[config.mk]
export PLATFORM = asap7
export DESIGN_NAME = dcache_ctrl
export DESIGN_NICKNAME = d
export VERILOG_FILES = /design/src/rtl/dcache_pkg.sv /design/src/rtl/dcache_ctrl.sv
export SDC_FILE = /design/constraint.sdc
export NUM_CORES = 1
export LEC_CHECK = 0
export BUFFER_PORTS_ARGS = -buffer_cell BUFx2_ASAP7_75t_R
export CAP_MARGIN = 10
export CORE_AREA = 1.5 1.5 5.6 5.8
export CORNER = WC
export DETAILED_ROUTE_END_ITERATION = 16
export DIE_AREA = 0 0 7.1 7.3
export GPL_TIMING_DRIVEN = 0
export PLACE_DENSITY = 0.7
export SLEW_MARGIN = 20
export SYNTH_ARGS = -nofsm -noshare
export SYNTH_HDL_FRONTEND = slang
export SYNTH_SLANG_ARGS = --single-unit
[constraint.sdc]
# times in ps, capacitances in fF
create_clock -name clk -period 340 [get_ports clk]
set_clock_uncertainty 5 [all_clocks]
set_input_delay 68 -clock clk [delete_from_list [all_inputs] [get_ports clk]]
set_output_delay 68 -clock clk [all_outputs]
set_load 0.5 [all_outputs]
[src/rtl/dcache_pkg.sv]
// Shared types and constants for the 2-way write-back data cache controller.
package dcache_pkg;

    localparam int NUM_WAYS = 2;

    localparam logic DATA_SEL_CPU  = 1'b0;
    localparam logic DATA_SEL_PMEM = 1'b1;
    localparam logic ADDR_SEL_CPU  = 1'b0;
    localparam logic ADDR_SEL_WB   = 1'b1;

    typedef enum logic [1:0] {
        IDLE,
        COMPARE,
        WRITEBACK,
        ALLOCATE
    } dcache_state_t;

endpackage

[src/rtl/dcache_ctrl.sv]
// Control FSM for the 2-way set-associative write-back data cache.
// Optional hit/miss performance counters are enabled with `define DCACHE_PERF_CNT_EN.
module dcache_ctrl
    import dcache_pkg::*;
#(
    parameter int CNT_W = 32
) (
    input  logic                clk,
    input  logic                rst_n,
    input  logic                mem_read,
    input  logic                mem_write,
    input  logic [NUM_WAYS-1:0] hit,
    input  logic                lru_out,
    input  logic [NUM_WAYS-1:0] dirty_out,
    input  logic                pmem_resp,
    output logic                mem_resp,
    output logic                pmem_read,
    output logic                pmem_write,
    output logic [NUM_WAYS-1:0] tag_load,
    output logic [NUM_WAYS-1:0] valid_load,
    output logic [NUM_WAYS-1:0] dirty_load,
    output logic                dirty_in,
    output logic                lru_load,
    output logic                lru_in,
    output logic [NUM_WAYS-1:0] data_we,
    output logic                data_sel,
    output logic                addr_sel
`ifdef DCACHE_PERF_CNT_EN
    ,
    output logic [CNT_W-1:0]    hit_count,
    output logic [CNT_W-1:0]    miss_count
`endif
);

    dcache_state_t r_state;
    logic          r_victim;

    logic                w_req;
    logic                w_hit_any;
    logic                w_hit_way;
    logic [NUM_WAYS-1:0] w_hit_mask;
    logic [NUM_WAYS-1:0] w_victim_mask;

    assign w_req         = mem_read | mem_write;
    assign w_hit_any     = |hit;
    // Way 0 wins if the datapath ever reports both ways hitting.
    assign w_hit_way     = ~hit[0];
    assign w_hit_mask    = w_hit_way ? 2'b10 : 2'b01;
    assign w_victim_mask = r_victim ? 2'b10 : 2'b01;

    // NOTE: state uses non-blocking assignments and an asynchronous reset so that
    // an rst_n assertion forces IDLE (and silences every strobe) without waiting for clk.
    always_ff @(posedge clk or negedge rst_n) begin
        if (!rst_n) begin
            r_state  <= IDLE;
            r_victim <= 1'b0;
        end else begin
            case (r_state)
                IDLE: begin
                    if (w_req) r_state <= COMPARE;
                end
                COMPARE: begin
                    if (!w_req || w_hit_any) begin
                        r_state <= IDLE;
                    end else begin
                        r_victim <= lru_out;
                        r_state  <= dirty_out[lru_out] ? WRITEBACK : ALLOCATE;
                    end
                end
                WRITEBACK: begin
                    if (pmem_resp) r_state <= ALLOCATE;
                end
                ALLOCATE: begin
                    if (pmem_resp) r_state <= COMPARE;
                end
                default: r_state <= IDLE;
            endcase
        end
    end

    // NOTE: every output gets a default before the case so no path leaves one unassigned
    // (which would infer a latch).
    always_comb begin
        mem_resp   = 1'b0;
        pmem_read  = 1'b0;
        pmem_write = 1'b0;
        tag_load   = '0;
        valid_load = '0;
        dirty_load = '0;
        dirty_in   = 1'b0;
        lru_load   = 1'b0;
        lru_in     = 1'b0;
        data_we    = '0;
        data_sel   = DATA_SEL_CPU;
        addr_sel   = ADDR_SEL_CPU;
        case (r_state)
            COMPARE: begin
                if (w_req && w_hit_any) begin
                    mem_resp = 1'b1;
                    lru_load = 1'b1;
                    lru_in   = ~w_hit_way;
                    if (mem_write) begin
                        data_we    = w_hit_mask;
                        data_sel   = DATA_SEL_CPU;
                        dirty_load = w_hit_mask;
                        dirty_in   = 1'b1;
                    end
                end
            end
            WRITEBACK: begin
                pmem_write = 1'b1;
                addr_sel   = ADDR_SEL_WB;
            end
            ALLOCATE: begin
                pmem_read = 1'b1;
                addr_sel  = ADDR_SEL_CPU;
                if (pmem_resp) begin
                    data_we    = w_victim_mask;
                    data_sel   = DATA_SEL_PMEM;
                    tag_load   = w_victim_mask;
                    valid_load = w_victim_mask;
                    dirty_load = w_victim_mask;
                    dirty_in   = 1'b0;
                end
            end
            default: ;
        endcase
    end

`ifdef DCACHE_PERF_CNT_EN
    if (1'b1) begin : g_perf_cnt
        logic             r_after_alloc;
        logic [CNT_W-1:0] r_hit_count;
        logic [CNT_W-1:0] r_miss_count;

        // The re-compare that closes a miss is not a genuine hit.
        always_ff @(posedge clk or negedge rst_n) begin
            if (!rst_n) begin
                r_after_alloc <= 1'b0;
                r_hit_count   <= '0;
                r_miss_count  <= '0;
            end else begin
                r_after_alloc <= (r_state == ALLOCATE) && pmem_resp;
                if (r_state == COMPARE && w_req) begin
                    if (w_hit_any) begin
                        if (!r_after_alloc && r_hit_count != '1)
                            r_hit_count <= r_hit_count + 1'b1;
                    end else if (r_miss_count != '1) begin
                        r_miss_count <= r_miss_count + 1'b1;
                    end
                end
            end
        end

        assign hit_count  = r_hit_count;
        assign miss_count = r_miss_count;
    end
`endif

endmodule

# ---- Word-level counts from Yosys, hierarchy flattened
# Cells that the tools add are included.
dict set report totals {
  reg_bits 3
  inputBits 10
  output_inout_bits 16
  wordCells 44
}
dict set report classes {
  bitwise 2
  eq_ne 6
  n_lt_le_gt_ge 1
  mux 26
  n_reduce_logical 7
}
# operator n
set op_table {}
lappend op_table {{two-way mux 2 bit} 10}
lappend op_table {{two-way mux 1 bit} 14}
lappend op_table {{one-hot mux 2 bit (4 select lines)} 1}
lappend op_table {{!= test 2 bit, second input constant} 3}
lappend op_table {{== test 2 bit, second input constant} 2}
lappend op_table {{one-hot mux 2 bit (2 select lines)} 1}
lappend op_table {{AND reduction 3 bit} 1}
lappend op_table {{== test 2 x 1 -> 1 bit, second input constant} 1}
lappend op_table {{logical NOT 2 bit} 1}
lappend op_table {{< comparator 1 x 2 -> 1 bit, second input constant} 1}
lappend op_table {{AND reduction 2 bit} 1}
lappend op_table {{OR reduction 2 bit} 1}
lappend op_table {{logical AND 1 bit} 1}
lappend op_table {{logical NOT 1 bit} 1}
lappend op_table {{logical OR 1 bit} 1}
lappend op_table {{NOT 1 bit} 1}
lappend op_table {{bitwise OR 1 bit} 1}

# ---- Longest topological paths before layout
# Gate-level depths: netlist of run 1.
dict set report logic_depth {
  word_depth 5
  mapped_depth 5
}

# ---- Worst setup path after synthesis of run 1
# OpenSTA, ideal clock, no wires.
dict set report synth_path {
  kind {register to output}
  startpoint {reg r_state[0]}
  endpoint {out dirty_load[1]}
  arrival_time_ps 262.4
  path_buffers 1
  slack_ps 4.6
  path_stages_with_launch 5
  cell_sequence {DFFASRHQNx1 INVx3 AND4x2 AO21x2 BUFx2}
}
dict set report synth_between {
  elab_chain_len 2
  word_cells_on_any_way 3
}
# element line
set synth_lines {}
lappend synth_lines {{start: declaration} dcache_ctrl.sv:35} ;# dcache_state_t r_state;
lappend synth_lines {{start signal: assignment} dcache_ctrl.sv:67} ;# r_state <= dirty_out[lru_out] ? WRITEBACK : ALLOCATE;
lappend synth_lines {{== test 2 bit or == test 2 x 1 -> 1 bit (tied branches)} --}
lappend synth_lines {{one-hot mux 2 bit (2 select lines) *} --}
lappend synth_lines {{end: declaration} dcache_ctrl.sv:21} ;# output logic [NUM_WAYS-1:0] dirty_load,
# Every way passes the cells marked *; elsewhere a longest branch is shown, timed or not.

# ---- Worst setup path after layout of run 1
dict set report layout_path {
  startpoint {reg r_state[0]}
  endpoint {out dirty_load[1]}
}
dict set report layout_between {
  elab_chain_len 2
  word_cells_on_any_way 3
}
# element line
set layout_lines {}
lappend layout_lines {{== test 2 bit or == test 2 x 1 -> 1 bit (tied branches)} dcache_ctrl.sv:96} ;# case (r_state)
lappend layout_lines {{one-hot mux 2 bit (2 select lines) *} dcache_ctrl.sv:96}
# Marks and branches as above.

==> results of run 1 <==
-- worst max path at each step --
stage | startpoint | endpoint | slack (ps)
2_1_floorplan | r_state[0]$_DFFE_PN0P_ | dirty_load[1] | 5
3_3_place_gp | r_state[0]$_DFFE_PN0P_ | dirty_load[1] | -33
3_5_place_dp | r_state[0]$_DFFE_PN0P_ | dirty_load[1] | -32
4_1_cts | r_state[0]$_DFFE_PN0P_ | dirty_load[1] | -65
5_1_grt | r_state[0]$_DFFE_PN0P_ | dirty_load[1] | -76
6_report | r_state[0]$_DFFE_PN0P_ | dirty_load[1] | -66
-- worst max-delay path, cell delays in order, from the launching register on --
cell	delay (ps)
DFFASRHQNx1	121
INVx3	28
AND4x2	55
AO21x2	33
BUFx3	24
BUFx3	21
-- cell type report --
class                           count  area (um2)  area share [%]
Clock buffer                        4       0.292            3.28
Tap cell                           30       0.875            9.84
Multi-Input combinational cell     28        2.76            31.0
Sequential cell                     3        1.14            12.8
Tie cell                            3       0.131            1.48
Buffer                              7       0.671            7.54
Timing Repair Buffer               32        2.74            30.8
Inverter                            5       0.292            3.28
-- cell families after synthesis --
group	synth area share, %
AO/OA/AOI/OAI	13.1
other	0.912
AND/OR/NAND/NOR	43.2
flip-flops	23.7
buffers and inverters	19.1
-- metrics by stage --
stage               std cells  worst slack (ps)
global route              112             -76.1
floorplan                  47              4.57
detailed placement        102             -31.8
CTS                       110             -65.1
global placement          102             -32.5
finish                    112             -66.1
-- sequential cells by signal, indices dropped and copies added (netlist names) --
name      count
r_state       2
r_victim      1
-- power breakdown --
group	internal (mW)	total, mW	switching (mW)
registers	0.0145	0.0190	0.00450
logic	0.0476	0.0745	0.0268
clock network	0.00912	0.0132	0.00411
total	0.0712	0.107	0.0354
-- routing by layer --
metal	up-vias	GRT usage [%]	part of all wire (%)
M3	36	5.74	49
M2	232	5.06	30
M7	-	0	0
M6	0	0	0
M4	17	2.35	11
M1	212	-	-
M5	0	2.04	9.6
-- cell usage after synthesis --
| library cell | instances |
|---|---|
| AND2x2 | 4 |
| AND3x1 | 4 |
| AND3x2 | 1 |
| AND4x1 | 1 |
| AND4x2 | 1 |
| AO21x1 | 1 |
| AO21x2 | 1 |
| BUFx2 | 6 |
| BUFx3 | 1 |
| BUFx6f | 1 |
| DFFASRHQNx1 | 3 |
| INVx1 | 4 |
| INVx3 | 1 |
| NAND2x1 | 4 |
| NOR2x1 | 2 |
| NOR2x2 | 1 |
| OA211x2 | 2 |
| OA21x2 | 2 |
| OR2x2 | 2 |
| OR3x1 | 1 |
| OR5x1 | 1 |
| TIEHIx1 | 1 |
-- timing repair --
| item | 4_1_cts | 5_1_grt |
|---|---|---|
| setup endpoints to repair | 14 | 16 |
| setup buffers | 5 | 4 |
| resized for setup | 21 | 8 |
| pin swaps | 6 | 0 |
==> flow_summary.ini, run 1 <==
[drt]
num_vias = 497
drcViolationCount = 0
m2_length_um = 40
vias_per_cell = 4.44
drtIter0Drc = 4
drtAntennaViolNets = 0
wire_per_inst_um = 1.21
routed-wl-m4_um = 15
wirelength_um = 135
wl_m3_um = 66
drt-pass1-iter-count = 2

[global_route]
grt_pass1_vias = 515
grt_max_degree = 7
grt_overflow = 0
grt_pass1_wl_um = 195
grt_util_all_layers_pct = 3.06

[clock_tree]
hold_buffers = 0
clockRootBuffer = BUFx2
h-tree-depth = 1
worstSkewPairLatency_ps = 49
tritoncts = done
cts_made_buffers = 3
numClockSinks = 3
cts.clk_slew.worst_paths_ps = 14
ctsLongestPathBuffers = 2

[sta]
slew_violations = 0
max_freq_mhz = 2460
hold_ws_ps = 3.39
setup_slack_ps = -66.1
setup_violations = 16
fin_crit_ps = 406
finalHoldViolCount = 0
relSlewSlack_pct = 71.4
setup_tns_ps = -524
rsz0062_at_grt = yes
worst_slew_pin_slew_ps = 91.5
finalCritPeriodShare_pct = 119

[setup_path]
r2r_setup_slack_ps = -27
setup.worst_path.end_class = output port
r2r_cells = 7
path_class = flip-flop to output port
worstPathRequired_ps = 267
arrival_ps = 333
rr_endpoint = r_state[0]$_DFFE_PN0P_
start_kind = flip-flop
critPathMaxFanout = 4
r2r_start = r_state[0]$_DFFE_PN0P_

[floorplanning]
row_count = 15
start_util_pct = 29.2
fp.dieArea_um2 = 51.8
die_h_um = 7.30
core_um2 = 16.4
io_pins = 26
dieWidth_um = 7.10

[finish]
stdcell_area_um2 = 8.89
layout_common_cells = 20 x BUFx2, 19 x BUFx3, 4 x BUFx6f, 4 x AND3x1, 4 x NAND2x1
drive_above_1_share_pct = 72.0
nNetsFinal = 93
fillers = 98
syn_to_final_growth_pct = 85.4
final_common_cell = BUFx2
antenna_cells = 0
final_util_pct = 54.2

[synthesis]
synth_seq_cells = 3
synthTopCellsByArea = DFFASRHQNx1 24%, BUFx2 9.1%, AND2x2 7.3%, AND3x1 7.3%, NAND2x1 7.3%
ys_seq_area_share_pct = 23.7
synth_cell_type_count = 22
syn_inst = 45
yosys.area.top_type = DFFASRHQNx1
postSynthAreaPerCell_um2 = 0.107
yosys_warnings = 1
synth_top_area_share_pct = 23.7
syn_area_um2 = 4.80

[power]
finalPower_uw = 107
power.density_mw_per_mm2 = 12000
leakagePower_nw = 139
vdd_drop_max_mv = 2.82

[status]
failed_checks = setup timing
outcome = complete, but fails checks

[placed_design]
gp_congestion = 0.457
io_buffers = 25
placed_area_um2 = 7.58
place.detailed.hpwl_um = 110

[run]
drv_cap = 0

[worst_hold_path]
hold_class = primary input to asynchronous set/reset pin
(Power assumes the default switching activity.)
==> run 2: changes to the inputs <==
- clock period: 340 -> 490 ps (I/O delays scaled with it)
==> run 2 against run 1 <==
Effect of this change: hold slack gained 30 ps; the flow now finishes without violations; die area stayed put; design area down 11%; first-iteration DRC count down 100%; largest power group unchanged; sequential share of layout area increased by 1.7 points; critical endpoint unchanged; flip-flop and latch count unchanged; utilization shrank 6.2 points; clock power shrank 31%; register-to-register slack better by 220 ps.
==> flow_summary.ini, run 2 (synthesized netlist as in run 1, its figures left out) <==
[drt]
wl_m3_um = 53
wirelength_um = 123
drtIter0Drc = 0
drcViolationCount = 0
drtAntennaViolNets = 0
num_vias = 505
drt-pass1-iter-count = 1
m2_length_um = 39
routed-wl-m4_um = 17
wire_per_inst_um = 1.16
vias_per_cell = 4.76

[power]
pwr-share-comb_pct = 63.2
vdd_drop_max_mv = 1.76
sw_frac_of_total_pct = 35.5
p_seq_share_pct = 21.7
p_switching_uw = 21.6
clkPwrFrac_pct = 15.1
p_int_uw = 39.1
leakagePower_nw = 102
power.density_mw_per_mm2 = 7720

[floorplanning]
fp.dieArea_um2 = 51.8
die_h_um = 7.30
row_count = 15
io_pins = 26
dieWidth_um = 7.10
start_util_pct = 29.2
core_um2 = 16.4

[setup_path]
crit_family = flip-flops
setup.worst_path.end_class = output port
crit_path_max_incr_delay_ps = 121
worst_path_max_delay_cell = DFFASRHQNx1
arrival_ps = 354
path_class = flip-flop to output port
cp_cell_sequence = INVx3 > AND4x2 > AO21x2 > BUFx2 > BUFx2
critPathMaxFanout = 7
crit_path_frequent_cell = BUFx2
start_kind = flip-flop
path_buf_inv = 3
worstPathRequired_ps = 387

[sta]
rsz0062_at_grt = no
worst_slew_pin_slew_ps = 92.8
finalHoldViolCount = 0
slew_violations = 0
relSlewSlack_pct = 71.0
finalCritPeriodShare_pct = 93.2
setup_slack_ps = 33.5
fin_crit_ps = 457
hold_ws_ps = 33.5
setup_tns_ps = 0
setup_violations = 0
max_freq_mhz = 2190

[finish]
layoutNonFillerInstCount = 106
layout_common_cells = 35 x BUFx2, 4 x AND2x2, 4 x AND3x1, 4 x INVx1, 4 x NAND2x1
nNetsFinal = 87
syn_to_final_growth_pct = 64.1
antenna_cells = 0
drive_above_1_share_pct = 68.4
stdcell_area_um2 = 7.87
largest_register_ffs = 2
top_register = r_state
reg_top3 = r_state: 2 flops, r_victim: 1 flops
final_common_cell = BUFx2

[worst_hold_path]
hold_class = primary input to asynchronous set/reset pin

[clock_tree]
h-tree-depth = 1
cts.clk_slew.worst_paths_ps = 14
postCtsSetupRepairBufs = 0
clockRootBuffer = BUFx2
ctsLongestPathBuffers = 2
hold_buffers = 0
worstSkewPairLatency_ps = 49
numClockSinks = 3
cts_made_buffers = 3
tritoncts = done
cts_resized = 0

[placed_design]
gp_congestion = 0.457
place.detailed.hpwl_um = 110
placed_area_um2 = 7.58
dp_cells = 102
io_buffers = 25
preCtsSetupSlack_ps = 84.8

[global_route]
grt_max_degree = 10
grt_pass1_wl_um = 180
grt_util_all_layers_pct = 2.87
grt_overflow = 0
grt_pass1_vias = 471

[status]
outcome = completed

[run]
drv_cap = 0
run 2: changes by cell type in the layout (fill, tap and decap cells not counted):
cell | before | now
BUFx2 | 20 | 35
BUFx6f | 4 | 1
INVx1 | 3 | 4
AND2x4 | 1 | 0
BUFx3 | 19 | 1
INVx4 | 1 | 0
AND2x2 | 3 | 4
run 2: layout make-up:
class,instances,area [um2]
tap,30,0.875
tie,3,0.131
multi-input combinational,28,2.70
timing repair buffer,25,1.82
buffer,8,0.671
fill,106,8.53
clock buffer,4,0.292
inverter,5,0.248
sequential,3,1.14
run 2: power groups by stage:
| stage | Sequential (mW) | Clock, mW | Combinational, mW |
|---|---|---|---|
| after floorplan | 0.0130 | 0 | 0.0266 |
| after detailed placement | 0.0134 | 0 | 0.0389 |
| after global routing | 0.0134 | 0.00966 | 0.0406 |
| after CTS | 0.0133 | 0.00926 | 0.0390 |
| final | 0.0132 | 0.00915 | 0.0384 |
| after global placement | 0.0133 | 0 | 0.0387 |
run 2: final timing paths:
| check | from | slack, ps | end | cells past startpoint |
|---|---|---|---|---|
| max in group asynchronous | rst_n | 432 | r_state[1]$_DFFE_PN0P_ | 1 |
| setup / recovery | r_state[0]$_DFFE_PN0P_ | 33 | dirty_load[1] | 5 |
| hold / removal | rst_n | 33 | r_victim$_DFFE_PN0P_ | 1 |
| setup reg to reg | r_state[0]$_DFFE_PN0P_ | 196 | r_state[0]$_DFFE_PN0P_ | 4 |
| min in group clk | pmem_resp | 96 | r_state[1]$_DFFE_PN0P_ | 3 |
| hold reg to reg | r_victim$_DFFE_PN0P_ | 118 | r_victim$_DFFE_PN0P_ | 2 |
run 2: worst reg2reg max path, stage by stage, from the launching register on:
cell,delay [ps]
DFFASRHQNx1,116
INVx3,36
OR3x1,50
OA211x2,53
BUFx3,28
run 2: through the flow:
step                utilization, %  power [mW]
global route                  48.0      0.0637
finish                        48.0      0.0607
floorplan                        -      0.0396
global placement              46.2      0.0520
detailed placement            46.2      0.0523
CTS                           48.0      0.0615
run 2: layer usage:
metal  track usage (%)  share of wire, %
M7                   0                 0
M6                   0                 0
M5                1.95                11
M4                2.43                14
M3                5.11                43
M2                4.85                32
==> run 3: changes to the inputs <==
- BUFFER_PORTS_ARGS: -buffer_cell BUFx2_ASAP7_75t_R -> not set
- DONT_BUFFER_PORTS: not set -> 1
- PLACE_DENSITY: 0.7 -> 0.55
==> run 3 against run 2 <==
Effect of this change: register-to-register slack is essentially flat; utilization down 11 points; critical path depth shrank 1; die area did not move; sequential share of layout area rose by 4.4 points; power shrank 16%; global-route usage hardly changed; critical path type unchanged; combinational power down 25%; clock-buffer cell count did not move; worst setup slack better by 21 ps; fmax grew 4.9%.
==> flow_summary.ini, run 3 (synthesized netlist as in run 1, its figures left out) <==
[floorplanning]
fp.dieArea_um2 = 51.8
io_pins = 26
die_h_um = 7.30
core_um2 = 16.4
start_util_pct = 29.2
dieWidth_um = 7.10
row_count = 15

[finish]
layout_common_cells = 10 x BUFx2, 4 x AND2x2, 4 x AND3x1, 4 x INVx1, 4 x NAND2x1
final_util_pct = 36.9
antenna_cells = 0
stdcell_area_um2 = 6.05
top_register = r_state
drive_above_1_share_pct = 52.9
reg_top3 = r_state: 2 flops, r_victim: 1 flops
syn_to_final_growth_pct = 26.1
layoutNonFillerInstCount = 81
final_common_cell = BUFx2
nNetsFinal = 62
largest_register_ffs = 2

[setup_path]
arrival_ps = 332
setup.worst_path.end_class = output port
start_kind = flip-flop
critPathMaxFanout = 7
r2r_cells = 4
worstPathRequired_ps = 387
path_class = flip-flop to output port

[sta]
max_freq_mhz = 2300
relSlewSlack_pct = 71.1
setup_tns_ps = 0
fin_crit_ps = 435
finalCritPeriodShare_pct = 88.8
finalHoldViolCount = 0
setup_violations = 0
setup_slack_ps = 54.7
worst_slew_pin_slew_ps = 92.4
hold_ws_ps = 10.3
rsz0062_at_grt = no
slew_violations = 0

[clock_tree]
h-tree-depth = 1
cts.clk_slew.worst_paths_ps = 15
clockRootBuffer = BUFx2
hold_buffers = 0
postCtsSetupRepairBufs = 0
numClockSinks = 3
worstSkewPairLatency_ps = 49
cts_resized = 0
ctsLongestPathBuffers = 2
tritoncts = done
cts_made_buffers = 3

[drt]
drcViolationCount = 0
wirelength_um = 115
drt-pass1-iter-count = 2
num_vias = 391
drtIter0Drc = 19
wire_per_inst_um = 1.42
vias_per_cell = 4.83
drtAntennaViolNets = 0

[run]
drv_cap = 0

[placed_design]
preCtsSetupSlack_ps = 107
placed_area_um2 = 5.76
dp_cells = 77
gp_congestion = 0.457
io_buffers = 0
place.detailed.hpwl_um = 100

[power]
clkPwrFrac_pct = 18.0
finalPower_uw = 51.3
sw_frac_of_total_pct = 37.1
p_seq_share_pct = 25.6
p_int_uw = 32.2
vdd_drop_max_mv = 1.75
leakagePower_nw = 64.8
p_switching_uw = 19.0
power.density_mw_per_mm2 = 8480
pwr-share-comb_pct = 56.4

[global_route]
grt_pass1_wl_um = 178
grt_max_degree = 10
grt_overflow = 0
grt_util_all_layers_pct = 2.90
grt_pass1_vias = 390

[worst_hold_path]
hold_class = primary input to asynchronous set/reset pin

[status]
outcome = completed
[run 3: changes by cell type in the layout (fill, tap and decap cells not counted), sizes merged]
| cell | previous run | this run |
|---|---|---|
| BUF | 37 | 12 |
[run 3: worst max-delay path, stage by stage, from the launching register on]
cell and delay (ps):
DFFASRHQNx1 121, INVx3 39, AND4x2 60, AO21x2 35, BUFx2 26
[run 3: path summary, 6_finish.rpt]
check	slack, ps	startpoint	to
max	55	r_state[0]$_DFFE_PN0P_	dirty_load[1]
min	10	rst_n	r_victim$_DFFE_PN0P_
max reg2reg	197	r_state[0]$_DFFE_PN0P_	r_state[0]$_DFFE_PN0P_
min reg2reg	116	r_victim$_DFFE_PN0P_	r_victim$_DFFE_PN0P_
max in group asynchronous	453	rst_n	r_state[1]$_DFFE_PN0P_
min in group clk	59	pmem_resp	r_state[1]$_DFFE_PN0P_
[run 3: layer usage]
metal / wire [um] / part of all wire (%) / global-route usage (%) / vias to the layer above
M4: 19 / 17 / 1.87 / 16
M3: 39 / 34 / 4.16 / 40
M1: - / - / - / 150
M5: 18 / 16 / 3.22 / 0
M2: 37 / 32 / 5.48 / 185
M6: 0 / 0 / 0 / 0
M7: 0 / 0 / 0 / -
[run 3: cell type report]
type / instances / area [um2]
buffer: 8 / 0.671
clock buffer: 4 / 0.292
fill: 102 / 10.4
inverter: 5 / 0.248
multi-input combinational: 28 / 2.70
sequential: 3 / 1.14
tap: 30 / 0.875
tie: 3 / 0.131
[run 3: power groups by stage]
stage | clock network (mW) | registers (mW) | logic (mW)
2_1_floorplan | 0 | 0.0130 | 0.0266
3_3_place_gp | 0 | 0.0133 | 0.0292
3_5_place_dp | 0 | 0.0133 | 0.0295
4_1_cts | 0.00932 | 0.0132 | 0.0295
5_1_grt | 0.00986 | 0.0134 | 0.0308
6_report | 0.00921 | 0.0131 | 0.0289
